`config.mk`:
```
export PLATFORM = asap7
export DESIGN_NAME = decode_stage
export DESIGN_NICKNAME = d
export VERILOG_FILES = /design/src/rtl/decode_stage.sv
export SDC_FILE = /design/constraint.sdc
export NUM_CORES = 1
export LEC_CHECK = 0
export ABC_AREA = 1
export BUFFER_PORTS_ARGS = -buffer_cell BUFx2_ASAP7_75t_R
export CAP_MARGIN = 0
export CORE_UTILIZATION = 55
export CORNER = BC
export DETAILED_ROUTE_END_ITERATION = 8
export PLACE_DENSITY = 0.85
export SYNTH_ARGS = -nofsm -noshare
export SYNTH_HDL_FRONTEND = slang
export SYNTH_SLANG_ARGS = --single-unit
```
`constraint.sdc`:
```
# times in ps, capacitances in fF
create_clock -name clk -period 310 [get_ports clk]
set_clock_uncertainty 20 [all_clocks]
set_input_delay 31 -clock clk [delete_from_list [all_inputs] [get_ports clk]]
set_output_delay 31 -clock clk [all_outputs]
set_load 0.5 [all_outputs]
```
`src/rtl/decode_stage.sv`:
```
// Single-issue instruction decode stage: registered decode bundle behind a valid/ready
// handshake, a per-register pending-write scoreboard and a saturating illegal-opcode counter.
module decode_stage #(
  parameter int INSTR_W = 16,
  parameter int REG_AW  = 3,
  parameter int IMM_W   = 8,
  parameter int CNT_W   = 8
) (
  input  logic                      clk,
  input  logic                      rst_n,
  input  logic                      in_valid,
  output logic                      in_ready,
  input  logic [INSTR_W-1:0]        instruction,
  output logic                      out_valid,
  input  logic                      out_ready,
  output logic [2:0]                alu_op,
  output logic                      reg_write_enable,
  output logic [REG_AW-1:0]         dest_reg_sel,
  output logic [REG_AW-1:0]         src_reg1_sel,
  output logic [REG_AW-1:0]         src_reg2_sel,
  output logic                      load_immediate,
  output logic [IMM_W-1:0]          immediate_data,
  output logic                      illegal,
  input  logic                      wb_valid,
  input  logic [REG_AW-1:0]         wb_reg,
  output logic [(2**REG_AW)-1:0]    pending,
  output logic [CNT_W-1:0]          illegal_count,
  input  logic                      count_clear
);

  localparam int NUM_REGS = 2**REG_AW;
  localparam int DEST_MSB = INSTR_W - 4;
  localparam int SRC1_MSB = DEST_MSB - REG_AW;
  localparam int SRC2_MSB = SRC1_MSB - REG_AW;

  typedef struct packed {
    logic [2:0]        alu_op;
    logic              we;
    logic [REG_AW-1:0] dest;
    logic [REG_AW-1:0] src1;
    logic [REG_AW-1:0] src2;
    logic              ldi;
    logic [IMM_W-1:0]  imm;
    logic              ill;
  } bundle_t;

  function automatic logic [CNT_W-1:0] sat_inc(input logic [CNT_W-1:0] v);
    return (&v) ? v : v + CNT_W'(1);
  endfunction

  logic [2:0]        opcode;
  logic [REG_AW-1:0] f_dest, f_src1, f_src2;
  logic [IMM_W-1:0]  f_imm;
  bundle_t           dec;
  logic              writes, uses_src1, uses_src2, hazard, accept;

  bundle_t             bundle_q, bundle_d;
  logic                out_valid_q, out_valid_d;
  logic [NUM_REGS-1:0] pending_q, pending_d;
  logic [CNT_W-1:0]    illegal_count_q, illegal_count_d;

  assign opcode = instruction[INSTR_W-1 -: 3];
  assign f_dest = instruction[DEST_MSB -: REG_AW];
  assign f_src1 = instruction[SRC1_MSB -: REG_AW];
  assign f_src2 = instruction[SRC2_MSB -: REG_AW];
  assign f_imm  = instruction[IMM_W-1:0];

  always_comb begin
    dec = '0;
    case (opcode)
      3'b000, 3'b001, 3'b010, 3'b011: begin
        dec.alu_op = opcode;
        dec.we     = 1'b1;
        dec.dest   = f_dest;
        dec.src1   = f_src1;
        dec.src2   = f_src2;
      end
      3'b100: begin
        dec.alu_op = 3'b100;
        dec.we     = 1'b1;
        dec.dest   = f_dest;
        dec.src1   = f_src1;
      end
      3'b101: begin
        dec.ldi  = 1'b1;
        dec.we   = 1'b1;
        dec.dest = f_dest;
        dec.imm  = f_imm;
      end
      default: dec.ill = 1'b1;
    endcase
  end

  // Hazard looks only at the registered scoreboard, so a writeback this cycle cannot release it.
  assign writes    = (opcode <= 3'b101);
  assign uses_src1 = (opcode <= 3'b100);
  assign uses_src2 = (opcode <= 3'b011);
  assign hazard    = in_valid && ((writes    && pending_q[f_dest]) ||
                                  (uses_src1 && pending_q[f_src1]) ||
                                  (uses_src2 && pending_q[f_src2]));
  assign in_ready  = (!out_valid_q || out_ready) && !hazard;
  assign accept    = in_valid && in_ready;

  always_comb begin
    out_valid_d = out_valid_q;
    bundle_d    = bundle_q;
    if (accept) begin
      out_valid_d = 1'b1;
      bundle_d    = dec;
    end else if (out_ready) begin
      out_valid_d = 1'b0;
      bundle_d    = '0;
    end

    // Clear first so a same-cycle set on the same register wins.
    pending_d = pending_q;
    if (wb_valid)
      pending_d[wb_reg] = 1'b0;
    if (accept && dec.we)
      pending_d[dec.dest] = 1'b1;

    illegal_count_d = illegal_count_q;
    if (count_clear)
      illegal_count_d = '0;
    else if (accept && dec.ill)
      illegal_count_d = sat_inc(illegal_count_q);
  end

  always_ff @(posedge clk or negedge rst_n) begin
    if (!rst_n) begin
      out_valid_q     <= 1'b0;
      bundle_q        <= '0;
      pending_q       <= '0;
      illegal_count_q <= '0;
    end else begin
      out_valid_q     <= out_valid_d;
      bundle_q        <= bundle_d;
      pending_q       <= pending_d;
      illegal_count_q <= illegal_count_d;
    end
  end

  assign out_valid        = out_valid_q;
  assign alu_op           = bundle_q.alu_op;
  assign reg_write_enable = bundle_q.we;
  assign dest_reg_sel     = bundle_q.dest;
  assign src_reg1_sel     = bundle_q.src1;
  assign src_reg2_sel     = bundle_q.src2;
  assign load_immediate   = bundle_q.ldi;
  assign immediate_data   = bundle_q.imm;
  assign illegal          = bundle_q.ill;
  assign pending          = pending_q;
  assign illegal_count    = illegal_count_q;

endmodule

```
==> run metrics, run 1 <==
Slew @ Worst Pin 129.1 ps; post-synthesis area per instance 0.1343 µm²; sequential fraction of the synthesis area 0.4106; Fin. Hold Viols 0; Worst VDD drop 2764 µV; Leak Pwr 21.73 nW; cell with the most instances after synthesis INVx1; Power Density 9561 nW/µm²; Synth area leaders DFFASRHQNx1 41%, NOR2x1 7.6%, INVx1 7.0%, OAI21x1 6.9%, AOI21x1 6.0%; ANT cells 0; internal power 0.2715 mW; Max Root-Sink Buffers 2; synth warn 1; clk slew on worst S/H paths 27 ps; # setup viols final 0; max layer used M5; Final ANT Viol Nets 0; first-pass GRT wire length 1.169 mm; WL/cell 1.569 µm; core area 66.05 µm²; status finished clean; largest net degree at the start of global routing 41; Inserted Clock Buffers 5; synth-to-layout area growth 27.40%; xor/xnor share of the synthesized area 0.004343; Vias 2,773; top cells by instance count after synthesis 59 x INVx1, 40 x DFFASRHQNx1, 32 x NOR2x1; grt ovf 0; Sw Ratio 0.3964; postcts setup bufs 0; M3 WL 353 µm; Sink Count 40; largest family of logic cells by synthesized area compound AO/OA/AOI/OAI gates; combinational power share 0.356; Max-Cap Viols 0; first-iteration detailed-routing DRC count 50; Compound-Gate Fraction of Synth Area 0.2436; Reg power frac 0.389; io pins 66; Starting Density 0.5592; critical path launch point type register; Slew Limit Fails 0; worst endpoint data arrival time 277 ps; Most used DFF post-synth DFFASRHQNx1; Hold Crit Class primary input to async pin; number of gates resized after cts 0; vias per inst 5.951; maximum fanout along the worst path 23; Fmax 3699 MHz; cells after synthesis 275; FP Rows 30; worst skew pair latency 39 ps; Final period util 0.8722; register bit count reported by yosys 40; final wirelength 731 µm; synthesized area 36.93 µm²; Async S/R FF share, synth 1.000; Root Driver BUFx2; final net count 430; Synth top area share 0.4106; DP HPWL 558.1 µm; sw power 0.1783 mW; First-pass DRT Iterations 2; full die area 103.9 µm²; Simple-Gate Fraction of Synth Area 0.2290; DRT M2 WL 248 µm; CTS tree built; slew margin rel. 0.5965; Final Critical Period 270.4 ps; CP required 317 ps; nature of the critical path endpoint register; Final Hold Slack 0.1566 ps; M4 wire length 89 µm; setup_tns 0 ps; overall die width 10.19 µm; GPL Wtd Cong 0.5101; final core occ 0.7124; post-synthesis adder-cell area fraction 0; synth unique cells 26; critical path type register to register; Clk pwr share 0.254; post-synth top area cell DFFASRHQNx1; die height 10.19 µm; gr usage total 0.09076; vias in the first global route 2,580; ratio of cells with drive above 1 in the final layout 0.3645; IO Port Bufs 65; RSZ-0062 raised after global routing no; H-tree depth 2; DRC violations left 0
==> metrics by stage <==
step	power (mW)	instance area (µm²)	instances	setup WS, ps
CTS	0.4513	46.98	465	41.86
finish	0.4498	47.05	466	39.63
detailed placement	0.3310	44.12	428	27.78
floorplan	0.2882	38.64	314	71.96
global placement	0.3287	44.12	428	33.72
global route	0.4658	47.05	466	35.25
==> metal layers <==
layer | GRT usage | vias to the layer above
M2 | 0.1926 | 1486
M7 | 0 | -
M4 | 0.03589 | 41
M3 | 0.1824 | 175
M6 | 0 | 0
M5 | 0.03442 | 0
M1 | - | 1071
==> sequential cells by signal (all words and copies together) (netlist names) <==
signal and flops:
illegal_count 8, out_valid 1, src_reg1_sel 3, src_reg2_sel 3, load_immediate 1, pending 8, immediate_data 8, illegal 1
dest_reg_sel 3, alu_op 3, reg_write_enable 1
==> power groups by stage <==
stage / Clock [mW] / Combinational, mW / Sequential (mW)
after detailed placement: 0 / 0.152 / 0.179
after CTS: 0.115 / 0.161 / 0.175
after floorplan: 0 / 0.118 / 0.171
after global routing: 0.121 / 0.168 / 0.177
after global placement: 0 / 0.150 / 0.179
final: 0.114 / 0.160 / 0.175
==> cell type report <==
class | count | area (µm²)
Fill cell | 375 | 19.00
Tie cell | 40 | 1.750
Tap cell | 60 | 1.750
Inverter | 66 | 3.018
Sequential cell | 40 | 15.16
Timing Repair Buffer | 96 | 7.013
Clock buffer | 7 | 0.6707
Multi-Input combinational cell | 156 | 17.61
Clock inverter | 1 | 0.07290
==> worst paths after layout <==
| check | start | endpoint | slack, ps | depth (start not counted) |
|---|---|---|---|---|
| min | rst_n | immediate_data[1]$_DFFE_PN0P_ | 0.2 | 2 |
| max reg2reg | pending[2]$_DFF_PN0_ | immediate_data[5]$_DFFE_PN0P_ | 40 | 9 |
| min in group clk | wb_reg[2] | pending[0]$_DFF_PN0_ | 1 | 4 |
| min reg2reg | src_reg1_sel[2]$_DFFE_PN0P_ | src_reg1_sel[2]$_DFFE_PN0P_ | 27 | 2 |
| max | pending[2]$_DFF_PN0_ | immediate_data[5]$_DFFE_PN0P_ | 40 | 9 |
| max in group asynchronous | rst_n | pending[4]$_DFF_PN0_ | 240 | 2 |
==> worst max-delay path, cell delays in order (launching register included) <==
cell         delay, ps
DFFASRHQNx1         63
OAI21x1             18
AOI21x1             10
NOR2x1              10
NOR2x1              14
NAND3x1             18
NOR3x1              35
NOR2x1              13
BUFx3               28
AO22x2              24
==> cells in the final DEF, fill, tap and decap left out, drive strengths merged <==
cell         n
AOI21       19
DFFASRHQN   40
NAND2       19
BUF        103
NAND3        5
NOR2        39
INV         67
OA21         2
AO22        21
AND2         9
TIEHI       40
AND3         5
NOR3         2
AO21        12
OAI21       22
XOR2         1
==> what timing repair did <==
| action | in CTS | in global routing |
|---|---|---|
| hold buffers | 29 | 1 |
| hold endpoints to repair | 60 | 1 |
| endpoints found under the setup margin | 0 | 0 |
==> kinds of logic after synthesis <==
group	after synthesis
AOI/OAI and AO/OA	76
xor gates and xnor gates	1
DFF	40
other	1
buffers and inverters	78
and+or+nand+nor	79
No activity file was read; power rests on OpenSTA's default activity.
==> run 2: changes to the inputs <==
==> constraint.sdc (replaced) <==
# times in ps, capacitances in fF
create_clock -name clk -period 300 [get_ports clk]
set_clock_uncertainty 20 [all_clocks]
set_input_delay 30 -clock clk [delete_from_list [all_inputs] [get_ports clk]]
set_output_delay 30 -clock clk [all_outputs]
set_load 0.5 [all_outputs]
==> run metrics, run 2 (same netlist as run 1, synthesis figures left out) <==
status finished with violations (was finished clean); failing checks negative hold slack; vias in the first global route 2,611 (was 2,580); most common cell after layout, fill and taps aside BUFx2 (unchanged); final wirelength 722 µm (was 731 µm); WP buf/inv 1 (unchanged); Max-Cap Viols 0 (unchanged); Slew @ Worst Pin 127.4 ps (was 129.1 ps); M3 WL 357 µm (was 353 µm); Critical R2R Capture src_reg1_sel[1]$_DFFE_PN0P_ (was immediate_data[5]$_DFFE_PN0P_); clk slew on worst S/H paths 30 ps (was 27 ps); critical path type register to output pin (was register to register); first-pass GRT wire length 1.193 mm (was 1.169 mm); Final Critical Period 265.8 ps; Sink Count 40 (unchanged); full die area 103.9 µm² (unchanged); WL/cell 1.536 µm (was 1.569 µm); largest net degree at the start of global routing 41 (unchanged); Starting Density 0.5592 (unchanged); ratio of cells with drive above 1 in the final layout 0.3707 (was 0.3645); core area 66.05 µm² (unchanged); Vias 2,697 (was 2,773); Leak Pwr 21.94 nW (was 21.73 nW); grt ovf 0 (unchanged); Power Density 9866 nW/µm² (was 9561 nW/µm²); final net count 434 (was 430); DRT M2 WL 246 µm (was 248 µm); most frequent cells in the layout 103 x BUFx2, 59 x INVx1, 40 x DFFASRHQNx1, 40 x TIEHIx1, 32 x NOR2x1 (was 101 x BUFx2, 59 x INVx1, 40 x DFFASRHQNx1, 40 x TIEHIx1, 32 x NOR2x1); # setup viols final 0 (unchanged); Hold Crit Class primary input to async pin (unchanged); RSZ-0062 raised after global routing no (unchanged); Fmax 3762 MHz; postcts setup bufs 0 (unchanged); Slew Limit Fails 0 (unchanged); Top cell by count, worst path NOR2x1 (unchanged); First-pass DRT Iterations 3 (was 2); CP top delay family flip-flops (was simple AND/OR/NAND/NOR gates); Fin. Hold Viols 2 (was 0); Final period util 0.8860; ANT cells 0 (unchanged); R2R setup slack 34 ps (was 40 ps); H-tree depth 2 (unchanged); worst skew pair latency 41 ps (was 39 ps); Final ANT Viol Nets 0 (unchanged); worst endpoint data arrival time 216 ps (was 277 ps); critical path launch point type register (unchanged); CP max stage delay 62 ps (was 63 ps); overall die width 10.19 µm (unchanged); # fillers 354 (was 375); Max Root-Sink Buffers 2 (unchanged); CTS tree built (unchanged); IO Port Bufs 65 (unchanged); Reg2Reg Depth 9 (unchanged); nature of the critical path endpoint output pin (was register); FP Rows 30 (unchanged); Root Driver BUFx2 (unchanged); CP required 250 ps (was 317 ps); first-iteration detailed-routing DRC count 42 (was 50); setup_tns 0 ps (unchanged); M4 wire length 82 µm (was 89 µm); DRC violations left 0 (unchanged); die height 10.19 µm (unchanged); DP HPWL 567.7 µm (was 558.1 µm); Inserted Clock Buffers 5 (unchanged); gr usage total 0.09097 (was 0.09076); Worst VDD drop 3008 µV (was 2764 µV); Worst R2R Start pending[2]$_DFF_PN0_ (unchanged); Final Hold Slack -1.354 ps (was 0.1566 ps); crit-path cells OAI21x1 -> AOI21x1 -> NOR2x1 -> NOR2x1 -> NAND2x1 -> NOR2x2 -> OA21x2 -> BUFx2 (was OAI21x1 -> AOI21x1 -> NOR2x1 -> NOR2x1 -> NAND3x1 -> NOR3x1 -> NOR2x1 -> BUFx3 -> AO22x2); synth-to-layout area growth 28.27% (was 27.40%); Critical Path Slowest Stage Cell DFFASRHQNx1 (unchanged); maximum fanout along the worst path 5 (was 23); GPL Wtd Cong 0.5082 (was 0.5101); vias per inst 5.738 (was 5.951); io pins 66 (unchanged); slew margin rel. 0.6020 (was 0.5965)
## run 2: cell count changes in the layout (fill, tap and decap cells not counted), sizes merged
cell,before,now
BUF,103,106
INV,67,68
## run 2: what timing repair did
action,4_1_cts,5_1_grt
gates resized for setup,0,0
hold buffers,33,0
hold endpoints to repair,66,0
## run 2: layout make-up
type,instances,area (µm²),area share
clock inverter,2,0.1604,0.003386
inverter,66,3.018,0.06371
clock buffer,6,0.5978,0.01262
multi-input combinational,156,17.61,0.3718
tie,40,1.750,0.03693
sequential,40,15.16,0.3201
tap,60,1.750,0.03693
timing repair buffer,100,7.319,0.1545
## run 2: how the worst max path moves through the flow
stage                                       startpoint                       endpoint  slack, ps  cells past startpoint
after floorplan           illegal_count[0]$_DFFE_PN0P_   illegal_count[5]$_DFFE_PN0P_         62                     10
after global placement                 instruction[15]    src_reg1_sel[0]$_DFFE_PN0P_         39                     11
after detailed placement               instruction[10]  immediate_data[7]$_DFFE_PN0P_         34                     11
after CTS                         pending[2]$_DFF_PN0_                       in_ready         32                      8
after global routing              pending[2]$_DFF_PN0_  immediate_data[7]$_DFFE_PN0P_         21                      9
final                             pending[2]$_DFF_PN0_                       in_ready         34                      8
## run 2: power breakdown
part | internal (mW) | leakage [nW] | switching (mW)
clock | 0.0494 | 0.560 | 0.0706
sequential | 0.156 | 4.15 | 0.0248
combinational | 0.0742 | 17.2 | 0.0922
total | 0.280 | 21.9 | 0.188
## run 2: routing by layer
| metal | global-route usage | vias up | share of wire |
|---|---|---|---|
| M1 | - | 1079 | - |
| M2 | 0.1970 | 1404 | 0.34 |
| M3 | 0.1882 | 175 | 0.49 |
| M4 | 0.03065 | 39 | 0.11 |
| M5 | 0.02813 | 0 | 0.048 |
| M6 | 0 | 0 | 0 |
| M7 | 0 | - | 0 |
## run 2: through the flow
stage            util  worst slack, ps  std cells  instance area [µm²]  power, mW
2_1_floorplan       -            61.96        314                38.64     0.2978
3_3_place_gp   0.6693            39.48        429                44.21     0.3399
3_5_place_dp   0.6693            34.30        429                44.21     0.3420
4_1_cts        0.7172            32.04        470                47.37     0.4697
5_1_grt        0.7172            21.40        470                47.37     0.4852
6_report       0.7172            34.20        470                47.37     0.4674
## run 2: worst reg2reg max path: cells and delay by family (launching register included)
kind / cells / stage delay, ps
buffers and inverters: 1 / 28
AND/OR/NAND/NOR: 5 / 91
flip-flops: 1 / 62
AO/OA/AOI/OAI: 3 / 53
==> run 3: changes to the inputs <==
--- a/config.mk
+++ b/config.mk
@@ -8,6 +8,7 @@
 export ABC_AREA = 1
 export BUFFER_PORTS_ARGS = -buffer_cell BUFx2_ASAP7_75t_R
 export CAP_MARGIN = 0
+export CORE_ASPECT_RATIO = 0.8
 export CORE_UTILIZATION = 55
 export CORNER = BC
 export DETAILED_ROUTE_END_ITERATION = 8
==> run metrics, run 3 (same netlist as run 1, synthesis figures left out) <==
Slew @ Worst Pin 138.9 ps (was 127.4 ps); Inserted Clock Buffers 5 (unchanged); Worst R2R Start illegal_count[0]$_DFFE_PN0P_ (was pending[2]$_DFF_PN0_); final wirelength 732 µm (was 722 µm); # setup viols final 0 (unchanged); status finished with violations (unchanged); grt ovf 0 (unchanged); Root Driver BUFx2 (unchanged); full die area 104.1 µm² (was 103.9 µm²); Reg power frac 0.387 (about the same); Final period util 0.8892 (was 0.8860); Sink Count 40 (unchanged); vias per inst 6.089 (was 5.738); DRC violations left 0 (unchanged); postcts setup bufs 0 (unchanged); overall power 0.4684 mW (was 0.4674 mW); Final Hold Slack -0.5809 ps (was -1.354 ps); setup_tns 0 ps (unchanged); ANT cells 0 (unchanged); Reg2Reg Depth 10 (was 9); DP Area 43.97 µm² (was 44.21 µm²); gr usage total 0.09043 (was 0.09097); IO Port Bufs 65 (unchanged); Power Density 9961 nW/µm² (was 9866 nW/µm²); Top cell by count, worst path NOR2x1 (unchanged); Fin. Hold Viols 4 (was 2); first-iteration detailed-routing DRC count 126 (was 42); internal power 0.2848 mW (was 0.2797 mW); failing checks negative hold slack (unchanged); Critical Path Slowest Stage Cell DFFASRHQNx1 (unchanged); Hold Crit Class primary input to async pin (unchanged); Fmax 3749 MHz (was 3762 MHz); Starting Density 0.5765 (was 0.5592); DP HPWL 565.1 µm (was 567.7 µm); CP required 250 ps (about the same); vias in the first global route 2,670 (was 2,611); core area 64.06 µm² (was 66.05 µm²); WL/cell 1.591 µm (was 1.536 µm); Critical R2R Capture illegal_count[5]$_DFFE_PN0P_ (was src_reg1_sel[1]$_DFFE_PN0P_); final net count 432 (was 434); nature of the critical path endpoint output pin (unchanged); synth-to-layout area growth 27.32% (was 28.27%); most frequent cells in the layout 101 x BUFx2, 59 x INVx1, 40 x DFFASRHQNx1, 40 x TIEHIx1, 32 x NOR2x1 (was 103 x BUFx2, 59 x INVx1, 40 x DFFASRHQNx1, 40 x TIEHIx1, 32 x NOR2x1); slew margin rel. 0.5658 (was 0.6020); die height 9.329 µm (was 10.19 µm); FP Rows 26 (was 30); CTS tree built (unchanged); Clk pwr share 0.257 (about the same); Vias 2,801 (was 2,697); final worst slack 33.25 ps (was 34.20 ps); worst endpoint data arrival time 217 ps (was 216 ps); Max Root-Sink Buffers 2 (unchanged); Final ANT Viol Nets 0 (unchanged); Slew Limit Fails 0 (unchanged); Worst VDD drop 3604 µV (was 3008 µV); worst skew pair latency 39 ps (was 41 ps); sw power 0.1835 mW (was 0.1876 mW); first-pass GRT wire length 1.220 mm (was 1.193 mm); Final Critical Period 266.7 ps (was 265.8 ps); First-pass DRT Iterations 3 (unchanged); R2R setup slack 41 ps (was 34 ps); Leak Pwr 21.87 nW (was 21.94 nW); GPL Wtd Cong 0.5357 (was 0.5082); io pins 66 (unchanged); CP max stage delay 63 ps (was 62 ps); crit-path cells OAI21x1 -> AOI21x1 -> NOR2x1 -> NOR2x1 -> NAND2x1 -> NOR2x2 -> OA21x2 -> BUFx2 (unchanged); Post-Place Worst Slack 36.85 ps (was 34.30 ps); ratio of cells with drive above 1 in the final layout 0.3676 (was 0.3707); overall die width 11.16 µm (was 10.19 µm); critical path launch point type register (unchanged); H-tree depth 2 (unchanged); largest net degree at the start of global routing 41 (unchanged); design area 47.02 µm² (was 47.37 µm²); RSZ-0062 raised after global routing no (unchanged); Max-Cap Viols 0 (unchanged); final core occ 0.7340 (was 0.7172); critical path type register to output pin (unchanged); combinational power share 0.356 (about the same); most common cell after layout, fill and taps aside BUFx2 (unchanged); clk slew on worst S/H paths 27 ps (was 30 ps); maximum fanout along the worst path 5 (unchanged); Sw Ratio 0.3918 (was 0.4015)
run 3: changes by cell type in the layout (fill, tap and decap cells not counted):
cell and change:
BUFx12 -1, BUFx2 -2, BUFx8 +2, INVx4 -1
run 3: worst max path at each step:
stage                                       from  cells past startpoint                           end
floorplan           illegal_count[0]$_DFFE_PN0P_                     10  illegal_count[5]$_DFFE_PN0P_
global route                pending[2]$_DFF_PN0_                      8                      in_ready
global placement                 instruction[10]                     12  illegal_count[2]$_DFFE_PN0P_
detailed placement               instruction[10]                     12  illegal_count[5]$_DFFE_PN0P_
CTS                         pending[2]$_DFF_PN0_                      8                      in_ready
finish                      pending[2]$_DFF_PN0_                      8                      in_ready
run 3: what timing repair did:
| action | 4_1_cts | 5_1_grt |
|---|---|---|
| endpoints found under the hold margin | 62 | 5 |
| hold buffers | 27 | 4 |
| gates resized for setup | 0 | 0 |
run 3: critical path: cells and delay by family (launching register included):
kind	cells	cell delay (ps)
AO/OA/AOI/OAI	3	46
buffers and inverters	1	13
flip-flops	1	63
AND/OR/NAND/NOR	4	54
run 3: layout make-up:
| class | count | area (µm²) |
|---|---|---|
| Tap cell | 52 | 1.516 |
| Clock inverter | 1 | 0.07290 |
| Fill cell | 358 | 17.04 |
| Timing Repair Buffer | 98 | 7.173 |
| Tie cell | 40 | 1.750 |
| Multi-Input combinational cell | 156 | 17.61 |
| Sequential cell | 40 | 15.16 |
| Clock buffer | 7 | 0.7144 |
| Inverter | 66 | 3.018 |
run 3: per-layer routing:
layer	wire length, µm	vias to the layer above	global-route usage
M1	-	1075	-
M2	272	1498	0.2123
M3	347	190	0.1731
M4	84	38	0.03193
M5	27	0	0.02542
M6	0	0	0
M7	0	-	0
run 3: through the flow:
step	hold WS (ps)	cells
after global routing	0.3264	460
after CTS	0.2011	456
final	-0.5809	460
after floorplan	-6.904	314
after global placement	23.74	421
after detailed placement	23.70	421
run 3: power groups by stage:
stage	Clock, mW	Combinational, mW	Sequential, mW
floorplan	0	0.121	0.176
global placement	0	0.156	0.185
detailed placement	0	0.157	0.185
CTS	0.121	0.166	0.181
global route	0.127	0.176	0.182
finish	0.121	0.167	0.181
